$ cat src/rtl/hub75_fb_arbiter.sv
// HUB75 frame buffer arbiter: shares one frame buffer port between the
// panel readout engine and a pixel writer. Readout wins ties, except that a
// writer already waiting when readout was last granted gets the next turn.
module hub75_fb_arbiter #(
    parameter int FB_AW = 13,
    parameter int FB_DW = 16,
    parameter int FB_MW = FB_DW / 4
) (
    input  logic             clk,
    input  logic             rst,
    input  logic             rd_req,
    output logic             rd_gnt,
    input  logic             rd_rel,
    input  logic [FB_AW-1:0] rd_addr,
    input  logic             wr_req,
    output logic             wr_gnt,
    input  logic             wr_rel,
    input  logic [FB_AW-1:0] wr_addr,
    input  logic [FB_DW-1:0] wr_data,
    input  logic [FB_MW-1:0] wr_mask,
    input  logic             wr_ena,
    output logic [FB_AW-1:0] fb_addr,
    output logic [FB_DW-1:0] fb_wr_data,
    output logic [FB_MW-1:0] fb_wr_mask,
    output logic             fb_wr_ena,
    output logic [1:0]       owner
);

    // Encoding doubles as the owner output code.
    typedef enum logic [1:0] {
        IDLE   = 2'b00,
        OWN_RD = 2'b01,
        OWN_WR = 2'b10
    } state_t;

    state_t state, state_nxt;
    // Set when readout was granted while the writer was already waiting;
    // cleared once the writer is served or stops asking.
    logic   wr_skip, wr_skip_nxt;

    // Next-state selection, release handling and anti-starvation history.
    always_comb begin
        state_nxt   = state;
        wr_skip_nxt = wr_skip;
        case (state)
            IDLE: begin
                if (rd_req && wr_req) state_nxt = wr_skip ? OWN_WR : OWN_RD;
                else if (rd_req)      state_nxt = OWN_RD;
                else if (wr_req)      state_nxt = OWN_WR;
            end
            OWN_RD:  if (rd_rel) state_nxt = IDLE;
            OWN_WR:  if (wr_rel) state_nxt = IDLE;
            default: state_nxt = IDLE;
        endcase

        if (state == IDLE && state_nxt == OWN_RD)      wr_skip_nxt = wr_req;
        else if (state == IDLE && state_nxt == OWN_WR) wr_skip_nxt = 1'b0;
        else if (!wr_req)                              wr_skip_nxt = 1'b0;
    end

    // State, history and registered single-cycle grant pulses.
    always_ff @(posedge clk or posedge rst) begin
        if (rst) begin
            state   <= IDLE;
            wr_skip <= 1'b0;
            rd_gnt  <= 1'b0;
            wr_gnt  <= 1'b0;
        end else begin
            state   <= state_nxt;
            wr_skip <= wr_skip_nxt;
            rd_gnt  <= (state == IDLE) && (state_nxt == OWN_RD);
            wr_gnt  <= (state == IDLE) && (state_nxt == OWN_WR);
        end
    end

    // Buffer port mux; writer strobes outside writer ownership are dropped.
    always_comb begin
        fb_addr    = (state == OWN_WR) ? wr_addr : rd_addr;
        fb_wr_data = wr_data;
        fb_wr_mask = wr_mask;
        fb_wr_ena  = (state == OWN_WR) && wr_ena;
        owner      = state;
    end

endmodule

$ cat config.mk
export PLATFORM = asap7
export DESIGN_NAME = hub75_fb_arbiter
export DESIGN_NICKNAME = d
export VERILOG_FILES = /design/src/rtl/hub75_fb_arbiter.sv
export SDC_FILE = /design/constraint.sdc
export NUM_CORES = 1
export LEC_CHECK = 0
export ABC_CLOCK_PERIOD_IN_PS = 590
export BUFFER_PORTS_ARGS = -buffer_cell BUFx4_ASAP7_75t_R
export CORE_MARGIN = 1
export CORE_UTILIZATION = 34
export CORNER = WC
export DETAILED_ROUTE_END_ITERATION = 12
export PLACE_DENSITY_LB_ADDON = 0.05
export SYNTH_ARGS = -nofsm -noshare
export SYNTH_HDL_FRONTEND = slang
export SYNTH_SLANG_ARGS = --single-unit
$ cat constraint.sdc
# times in ps, capacitances in fF
create_clock -name clk -period 590 [get_ports clk]
set_clock_uncertainty 5 [all_clocks]
set_input_delay 177 -clock clk [delete_from_list [all_inputs] [get_ports clk]]
set_output_delay 177 -clock clk [all_outputs]
set_load 0.5 [all_outputs]
==> impl_summary.md, run 1 <==
Hold path
Counting instances, the worst hold path has a depth of 2. The worst min-delay path startpoint is wr_skip. In this run the worst hold path is classified as reg -> reg. The worst hold path endpoint is wr_gnt.

Drt
The total via count in the routed design is roughly 770. The top layer used by detailed routing is M5. After detailed routing, the M3 layer carries roughly 93 microns of wire. The count of nets left with antenna violations once routing finished came out at 0. After detailed routing, the number of vias per cell comes to 5.22. The DRC marker count from the first detailed-route iteration is 13.

The detailed-routing wirelength on M2 is 59 microns. For this run, design rule violations remaining after detail routing come to 0. After detailed routing, the total wire length is 218 microns. Detailed routing placed a total of 24 microns of wire on M4. The routed length per instance is around 1.5 microns.

The first-pass iteration count of the detailed router is 2.

Yosys
A synthesized cell averages 0.102 sq um. The register area share after synthesis is 23.6%. In this run the cell area of the synthesized design comes to ~8.0 sq um. The post-synthesis instance total is between 70 and 80. The synthesized netlist contains 17 unique library cells. The number of flip-flops and latches in the synthesized netlist is 5.

For this run, the number of Yosys warnings is 1.

Floorplanning
The number of placement rows is 17. In this run the count of I/O pins placed on the die edge is 91. From left edge to right edge, the die measures 6.86 microns. The placeable core area is 22.1 sq um. The die extent in y is 6.86 microns. The initial cell density of the core is 36.4%.

The die covers 47.1 sq um.

Clock network
TritonCTS created 3 clock buffers. The number of hold buffers added after CTS is 0. CTS saw 5 sinks. The number of setup buffers added after CTS is 0. The latest clock arrival within the worst-skew pair is about 52 ps.

After clock tree synthesis, the clock-pin slew on the worst setup and hold paths is 19 ps. The clock passes through at most 2 buffers. TritonCTS built the clock tree. The tree is rooted in a BUFx2. Gates resized during post-CTS repair numbered 0. The H-tree depth is 1.

Final layout
At the end of the flow the core is filled with cells to 57.3%. The antenna cell count is 0. The area growth from synthesis to layout is 57.3%. The net total in the final layout is between 150 and 200.

The filler cells instantiated in the layout total 137. Cells with a size suffix above 1 make up 54.9% of the layout.

Critical path
The worst register-to-register path ends at wr_skip. The worst setup path is of the reg -> out kind. Along the worst path, the maximum fanout reaches 16.

The element type at the critical path start is a flop. The worst setup path is captured at an output pin. Walking the worst path, the cells encountered are INVx3 -> NAND2x1 -> AO21x1 -> BUFx4. For this run, the slowest stage of the critical path takes 116 ps.

The data required time at the worst endpoint is roughly 410 ps. The largest individual stage delay along the critical path comes from the cell DFFASRHQNx1. Counting cells, the worst reg-to-reg path comes to 4. Setup slack on the worst reg-to-reg path comes out at 293 ps. The kind of cell with the highest combined delay on the critical path is flip-flops. For the worst setup path, the data arrival time is 381 ps.

The critical path contains buffers and inverters numbering 2 combined. The startpoint of the lowest-slack register-to-register path is owner[0]. The startpoint of the most critical setup path is owner[1].

Flow run
Max-cap violations in this run came to 0.

STA
The shortest period the worst path allows is 563 ps. The final count of hold timing violations came to 0. Setup repair after global routing left no endpoint under its margin. Setup violations remaining at the end of the flow were counted as 0. At the pin with the least slew margin, the transition time is 134 ps.

Derived from the worst setup path, the maximum achievable clock frequency is 1.78 GHz. Dividing the final minimum period by the clock period gives 95.5%. The max-slew violation total from the final report was 0. In the final timing run, aggregate negative setup slack is 0 ps. In this run the tightest slew margin relative to its limit is 58.1%.

GRT
The wire length of the first global-routing pass is ~350 microns. The total congestion overflow is 0. The number of global-route vias before repair is between 800 and 900. Entering global routing, the biggest net connects 17 pins. For this run, the total global-route usage over all layers was measured as 5.84%.

Placed design
The number of port buffers is 50. Summed over all nets, the half-perimeter wirelength after detailed placement is a little under 200 microns. The weighted congestion at the end of routability-driven global placement is slightly below 0.5.

Status
The run finished with clean final reports.

Power
The leakage power summed over all cells is ~150 nW. Across the VDD grid, the largest voltage drop is 2560 uV. The power density normalized to cell area is roughly 5800 nW/um^2.
stage by stage:
step | area, sq um | hold slack (ps) | setup slack, ps | total power [W] | instances
finish | 12.6 | 103 | 26.7 | 0.0000739 | 147
floorplan | 8.21 | 101 | 158 | 0.0000499 | 83
CTS | 12.6 | 104 | 22.3 | 0.0000748 | 147
global placement | 12.3 | 106 | 88.0 | 0.0000659 | 143
detailed placement | 12.3 | 107 | 82.6 | 0.0000663 | 143
global route | 12.6 | 110 | 5.17 | 0.0000777 | 147
registers in the layout, summed over array words and instances (netlist names):
name	flops
owner	2
rd_gnt	1
wr_gnt	1
wr_skip	1
routing by layer:
layer	GRT usage, %	vias up
M1	-	301
M2	8.73	324
M3	10.7	67
M4	3.17	76
M5	6.65	0
M6	0	0
M7	0	-
cell type report:
type	count	area (sq um)	share of cell area [%]
clock buffer	4	0.292	2.31
sequential	5	1.90	15.0
inverter	7	0.365	2.88
multi-input combinational	40	3.63	28.7
tap	34	0.991	7.84
tie	5	0.219	1.73
timing repair buffer	52	5.25	41.5
worst reg2reg max path: stages (launching register included):
cell	delay, ps
DFFASRHQNx1	101
BUFx2	59
AND2x4	43
NAND2x1	18
OA211x2	39
report_power, final:
group / total [W] / internal (W) / switching (W)
sequential: 0.0000141 / 0.0000115 / 0.00000261
clock: 0.00000840 / 0.00000527 / 0.00000312
combinational: 0.0000514 / 0.0000321 / 0.0000191
total: 0.0000739 / 0.0000489 / 0.0000249
cell usage in the layout, fill, tap and decap left out, types with 2 or more instances in the layout:
master       count
AND3x1          17
BUFx2            6
INVx3            2
BUFx4           50
TIEHIx1          5
NAND2x1          4
DFFASRHQNx1      5
INVx1            5
AO21x1          13
logic make-up after synthesis:
family / count (synthesis) / share of synthesized area (%)
other: 1 / 0.544
flip-flops: 5 / 23.6
AND/OR/NAND/NOR: 24 / 26.9
AO/OA/AOI/OAI: 16 / 18.3
buffers and inverters: 33 / 30.7
synth_stat cells:
library cell   n  area (sq um)
TIEHIx1        1        0.0437
AND2x2         1        0.0875
BUFx4f         1         0.117
OA21x2         1         0.102
INVx1          5         0.219
BUFx3          1        0.0875
INVx3          2         0.146
DFFASRHQNx1    5          1.90
OA211x2        1         0.117
AO32x1         1         0.117
AND3x1        17          1.49
AND2x4         1         0.146
AO21x1        13          1.14
BUFx2         22          1.60
NAND2x1        4         0.350
BUFx6f         2         0.292
NOR2x1         1        0.0875
worst max-delay path by stage:
stage,slack [ps],endpoint,cells after the start
after floorplan,158,fb_addr[10],4
after global placement,88,fb_addr[5],4
after detailed placement,83,fb_addr[5],4
after CTS,22,fb_addr[5],4
after global routing,5,fb_addr[5],4
final,27,fb_addr[5],4
Note: power is estimated with default switching activity, not from simulation.
==> run 2: changes to the inputs <==
--- a/config.mk
+++ b/config.mk
@@ -5,7 +5,7 @@
 export SDC_FILE = /design/constraint.sdc
 export NUM_CORES = 1
 export LEC_CHECK = 0
-export ABC_CLOCK_PERIOD_IN_PS = 590
+export ABC_CLOCK_PERIOD_IN_PS = 710
 export BUFFER_PORTS_ARGS = -buffer_cell BUFx4_ASAP7_75t_R
 export CORE_MARGIN = 1
 export CORE_UTILIZATION = 34
==> constraint.sdc (replaced) <==
# times in ps, capacitances in fF
create_clock -name clk -period 710 [get_ports clk]
set_clock_uncertainty 5 [all_clocks]
set_input_delay 213 -clock clk [delete_from_list [all_inputs] [get_ports clk]]
set_output_delay 213 -clock clk [all_outputs]
set_load 0.5 [all_outputs]
==> run 2 against run 1 <==
Cell count is 0.68% lower. Clock-buffer cell count stayed put. Worst hold slack improved by 2.5 ps. Critical path depth unchanged. Via count is 4.7% higher. Power down 17%. Register-to-register slack improved by 100 ps. Critical endpoint is now fb_addr[6]. Largest power group unchanged.
==> impl_summary.md, run 2 (synthesis results as in run 1) <==
Power
The leakage power summed over all cells is 152 nW (-0.61%). The switching portion of total power is 34.2% (+0.54 points). The sequential share of power is 19.0% (about the same). The worst IR drop on VDD is 1780 uV (-30%). The switching power came to 0.0000210 W (-16%).

The relative contribution of the clock network to total power is 11.4% (about the same). The power density normalized to cell area was 4880 nW/um^2 (-17%). The internal portion of total power is 0.0000402 W (-18%). The combinational cell fraction of total power came to 69.6% (about the same).

Final layout
The net total in the final layout came to 166 (-0.60%). The number of flip-flops in the largest register is 2 (unchanged). The library cell used most frequently in the layout, excluding fill and tap cells, is BUFx4. The final-layout fill cell count is 144 (+5.1%). The area of all placed cells without fillers is 12.6 sq um (-0.58%).

The ratio of cells with drive above 1 in the final layout is 54.5% (-0.40 points). Leaving out fill and tap cells, the most frequent cells in the layout are BUFx4 (50), AND3x1 (17), AO21x1 (13). The antenna cell count was 0 (unchanged). The area growth from synthesis to layout is 56.4%.

GRT
The total congestion overflow is 0 (unchanged). The number of global-route vias before repair is 814 (+0.74%). The largest net degree at the start of global routing is 18 (+1). The overall routing resource usage came to 5.95% (+0.11 points). The wire length of the first global-routing pass is 367 microns (+4.3%).

STA
The post-route clock period utilization is between 80% and 90%. The highest clock rate is 1.64 GHz. The slew at the pin closest to its max-slew limit is 139 ps (+5.00 ps). The total of endpoints with negative setup slack in the final report is 0 (unchanged). The worst slew slack as a fraction of its limit is 56.5% (-1.6 points). Setup repair after global routing left no endpoint under its margin. The shortest period the worst path allows is 609 ps.

The post-route setup TNS came to 0 ps (unchanged). The max-slew violation total from the final report was 0 (unchanged). The final hold slack is 105 ps (+2.50 ps). The final count of hold timing violations is 0 (unchanged).

Critical path
The worst reg-to-reg path cell count is 4 (unchanged). In this run the critical register-to-register path is captured at wr_skip. The maximum fanout count along the critical path is 16 (unchanged).

The critical path arrival was 391 ps (+10 ps). STA classifies the critical path startpoint as a flop. The startpoint of the lowest-slack register-to-register path is owner[0]. The worst-case register-to-register setup slack was 398 ps (+105 ps). The data required time at the worst endpoint is 492 ps (+84 ps).

The worst setup path is of the reg -> out kind. STA classifies the critical path endpoint as an output pin.

Clock network
The deepest clock path buffer count is 2 (unchanged). The number of clock sinks is 5 (unchanged). The number of resized instances in the post-cts repair step is 0 (unchanged).

The H-tree depth is 1 (unchanged). The latest clock arrival within the worst-skew pair is 52 ps (about the same). The number of hold buffers added after CTS is 0 (unchanged). The number of clock buffers inserted by TritonCTS is 3 (unchanged). TritonCTS built the clock tree. The clock transition at the register clock pins on the worst setup and hold paths after CTS is 18 ps (about the same). The number of setup buffers added after CTS came to 0 (unchanged).

In this run the clock root is driven by a BUFx2.

Placed design
The number of port buffers was 50 (unchanged). The weighted congestion at the end of routability-driven global placement is 0.491 (-0.41%). The placed standard-cell area was 12.3 sq um (-0.59%). The detailed placer's ending HPWL is 193 microns (-1.9%).

Drt
The DRC violation count after routing is 0 (unchanged). The DRC marker count from the first detailed-route iteration was 11 (-2). The first-pass iteration count of the detailed router is 2 (unchanged). The wire length after detailed routing came to 228 microns (+4.6%). The post-route antenna net violation count is 0 (unchanged).

The routed length per instance is 1.56 microns (+5.3%). The total via count in the routed design was 804 (+4.7%). The via density per instance is 5.51 (+5.4%).

Hold path
The number of cells on the worst hold path is 2 (unchanged). The worst hold path terminates at wr_gnt. The path class of the tightest hold or removal check is reg -> reg. The worst min-delay path startpoint is wr_skip.

Floorplanning
The initial cell density of the core came to 36.4% (unchanged). The die footprint was 47.1 sq um (unchanged). The die width is 6.86 microns (unchanged). The die extent in y came to 6.86 microns (unchanged). The placeable core area is 22.1 sq um (unchanged). The total I/O pin count came to 91 (unchanged). The number of placement rows came to 17 (unchanged).

Status
The run finished with clean final reports.

Flow run
The number of maximum-capacitance constraint violations is 0 (unchanged).
run 2: changes by cell type in the layout (fill, tap and decap cells not counted), sizes merged:
cell	previous run	this run
BUF	56	55
run 2: power by group through the flow:
stage | registers [W] | clock network (W) | logic (W)
after floorplan | 0.0000115 | 0 | 0.0000300
after global placement | 0.0000117 | 0 | 0.0000430
after detailed placement | 0.0000117 | 0 | 0.0000432
after CTS | 0.0000116 | 0.00000716 | 0.0000433
after global routing | 0.0000118 | 0.00000753 | 0.0000451
final | 0.0000116 | 0.00000702 | 0.0000427
run 2: final cells by class:
cell class                 count  area, sq um  share of cell area [%]
tie                            5        0.219                    1.74
multi-input combinational     40         3.63                    28.9
clock buffer                   4        0.292                    2.32
inverter                       7        0.365                    2.90
timing repair buffer          51         5.18                    41.2
tap                           34        0.991                    7.89
sequential                     5         1.90                    15.1
run 2: how the worst max path moves through the flow:
stage / from / to / slack [ps] / depth (start not counted)
global placement: wr_addr[8] / fb_addr[8] / 148 / 4
finish: owner[1] / fb_addr[6] / 101 / 4
detailed placement: wr_addr[3] / fb_addr[3] / 147 / 4
global route: owner[1] / fb_addr[10] / 81 / 4
CTS: owner[1] / fb_addr[3] / 96 / 4
floorplan: wr_addr[10] / fb_addr[10] / 225 / 2
run 2: critical path, cell delays in order, from the launching register on:
cell	delay (ps)
DFFASRHQNx1	119
INVx3	51
NAND2x1	83
AO21x1	50
BUFx4	34
run 2: through the flow:
step,worst slack (ps),power (W),std cells,utilization [%]
after floorplan,225,0.0000415,83,-
after global placement,148,0.0000547,142,55.7
after detailed placement,147,0.0000550,142,55.7
after CTS,95.8,0.0000621,146,57.0
after global routing,80.7,0.0000644,146,57.0
final,101,0.0000613,146,57.0
run 2: layer usage:
layer,routed length [microns],GRT usage [%]
M2,64,10.2
M3,97,10.0
M4,28,3.77
M5,36,5.87
M6,0,0
M7,0,0
==> run 3: changes to the inputs <==
--- a/config.mk
+++ b/config.mk
@@ -8,8 +8,9 @@
 export ABC_CLOCK_PERIOD_IN_PS = 710
 export BUFFER_PORTS_ARGS = -buffer_cell BUFx4_ASAP7_75t_R
 export CORE_MARGIN = 1
-export CORE_UTILIZATION = 34
+export CORE_UTILIZATION = 35
 export CORNER = WC
+export CTS_BUF_LIST = BUFx8_ASAP7_75t_R
 export DETAILED_ROUTE_END_ITERATION = 12
 export PLACE_DENSITY_LB_ADDON = 0.05
 export SYNTH_ARGS = -nofsm -noshare
==> run 3 against run 2 <==
First-iteration DRC count increased by 18%. Cell area increased by 2.2%. Largest power group unchanged. Global-route usage about the same. Critical endpoint is now fb_addr[4]. Die area down 2.0%. Clock power rose by 100%. Via count shrank 2.1%. Worst setup slack worse by 1.8 ps. Sequential share of layout area down 0.33 points. Worst hold slack better by 3.1 ps. Clock-buffer cell count is 1 lower. Register-to-register slack about the same.
==> impl_summary.md, run 3 (synthesis results as in run 1) <==
Status
The flow ran to the end, and the final reports show no timing, DRC or antenna violations.

Critical path
The worst reg-to-reg path cell count is 4 (unchanged). STA classifies the critical path endpoint as an output pin. The worst register-to-register path ends at wr_skip.

The maximum fanout count along the critical path came to 16 (unchanged). The critical path in this run is classified as reg -> out. In this run the critical register-to-register path is launched from owner[0]. The worst-case register-to-register setup slack is 399 ps (about the same). The critical path arrival is 393 ps (+2 ps).

The element type at the critical path start is a flop. The data required time at the worst endpoint is 492 ps (about the same).

Placed design
The number of port buffers came to 50 (unchanged). The detailed placer's ending HPWL was 185 microns (-4.3%). The placed standard-cell area is 12.3 sq um (unchanged). The weighted congestion at the end of routability-driven global placement is 0.486 (-1.0%).

Clock network
The latest clock arrival within the worst-skew pair was 57 ps (+6 ps). TritonCTS built the clock tree. The cell at the root of the clock tree is BUFx8. The H-tree depth was 1 (unchanged). The number of setup buffers added after CTS came to 0 (unchanged). The number of clock sinks is 5 (unchanged).

The number of hold buffers added after CTS is 0 (unchanged). The number of clock buffers inserted by TritonCTS is 3 (unchanged). The number of resized instances in the post-cts repair step is 0 (unchanged). The deepest clock path buffer count is 2 (unchanged). The clock transition at the register clock pins on the worst setup and hold paths after CTS is 14 ps (-5 ps).

Floorplanning
The placeable core area is 21.8 sq um (-1.1%). The initial cell density of the core is 36.8% (+0.41 points). The total I/O pin count is 91 (unchanged). The die extent in y was 6.79 microns (-1.0%). The number of placement rows came to 17 (unchanged). The die footprint came to 46.1 sq um (-2.0%).

The die width is 6.79 microns (-1.0%).

STA
The total of endpoints with negative setup slack in the final report was 0 (unchanged). The final count of hold timing violations is 0 (unchanged). The post-route clock period utilization came to 86.1% (+0.25 points). The slew at the pin closest to its max-slew limit is 139 ps (-0.398 ps).

The worst slew slack as a fraction of its limit was 56.6% (+0.12 points). The post-route setup TNS was 0 ps (unchanged). The highest clock rate is 1.64 GHz (-0.29%). The shortest period the worst path allows was 611 ps (+1.76 ps). The max-slew violation total from the final report came to 0 (unchanged). Setup repair after global routing left no endpoint under its margin.

The final hold slack was 108 ps (+3.07 ps).

Hold path
The startpoint identified for the worst hold timing path is wr_skip. The number of cells on the worst hold path is 2 (unchanged). The path class of the tightest hold or removal check is reg -> reg. The path with the worst hold slack has its endpoint at wr_gnt.

GRT
The total congestion overflow was 0 (unchanged). The largest net degree at the start of global routing is 18 (unchanged). The wire length of the first global-routing pass came to 326 microns (-11%). The overall routing resource usage is 5.91% (-0.035 points). The number of global-route vias before repair was 793 (-2.6%).

Final layout
The final core utilization is 58.9% (+1.9 points). The area of all placed cells without fillers is 12.8 sq um (+2.2%). The antenna cell count is 0 (unchanged). The final-layout fill cell count is 147 (+2.1%). The number of flip-flops in the largest register is 2 (unchanged). The library cells used most frequently in the layout, excluding fill and tap cells, are BUFx4 (50), AND3x1 (17), AO21x1 (13). The library cell used most frequently in the layout, excluding fill and tap cells, is BUFx4. The net total in the final layout is 166 (unchanged). The area growth from synthesis to layout is 59.9%.

The ratio of cells with drive above 1 in the final layout came to 53.6% (-0.89 points).

Drt
The via density per instance is 5.39 (-2.1%). The routed length per instance is 1.48 microns (-5.3%). The post-route antenna net violation count is 0 (unchanged). The DRC violation count after routing is 0 (unchanged).

The first-pass iteration count of the detailed router is 3 (+1). The total via count in the routed design came to 787 (-2.1%). The DRC marker count from the first detailed-route iteration came to 13 (+2). The wire length after detailed routing came to 216 microns (-5.3%).

Power
The worst IR drop on VDD came to 2200 uV (+23%). The power density normalized to cell area is 5340 nW/um^2 (+9.4%). The leakage power summed over all cells is 159 nW (+4.3%).

Flow run
The number of maximum-capacitance constraint violations came to 0 (unchanged).
## run 3: layout make-up
cell class                      instances  area, sq um  share of cell area [%]
Multi-Input combinational cell         40         3.63                    28.3
Tie cell                                5        0.219                    1.70
Clock inverter                          1       0.0437                   0.341
Tap cell                               34        0.991                    7.72
Timing Repair Buffer                   51         5.18                    40.3
Clock buffer                            3        0.525                    4.09
Sequential cell                         5         1.90                    14.8
Inverter                                7        0.365                    2.84
## run 3: worst max path at each step
stage | from | to | slack [ps] | depth (start not counted)
after detailed placement | wr_addr[7] | fb_addr[7] | 147 | 4
after global routing | owner[1] | fb_addr[7] | 81 | 4
after CTS | owner[1] | fb_addr[4] | 96 | 4
after global placement | wr_addr[8] | fb_addr[8] | 148 | 4
final | owner[1] | fb_addr[4] | 99 | 4
after floorplan | wr_addr[10] | fb_addr[10] | 225 | 2
## run 3: power breakdown
| part | internal (W) | switching [W] |
|---|---|---|
| clock | 0.0000113 | 0.00000290 |
| sequential | 0.00000954 | 0.00000207 |
| combinational | 0.0000263 | 0.0000163 |
| total | 0.0000472 | 0.0000213 |
## run 3: per-stage QoR
step	instances	worst slack (ps)	power (W)
6_report	146	98.9	0.0000686
5_1_grt	146	81.1	0.0000715
4_1_cts	146	95.6	0.0000693
3_5_place_dp	142	147	0.0000548
3_3_place_gp	142	148	0.0000547
2_1_floorplan	83	225	0.0000415
## run 3: layer usage
metal  vias up  wire length (microns)  GRT usage, %
M2         355                     63          10.1
M6           0                      1         0.601
M1         299                      -             -
M5           8                     33          5.02
M7           -                      0             0
M4          51                     24          3.37
M3          74                     93          10.6
## run 3: critical path: stages (launching register included)
cell and delay, ps:
DFFASRHQNx1 116, INVx3 50, NAND2x1 83, AO21x1 50, BUFx4 34
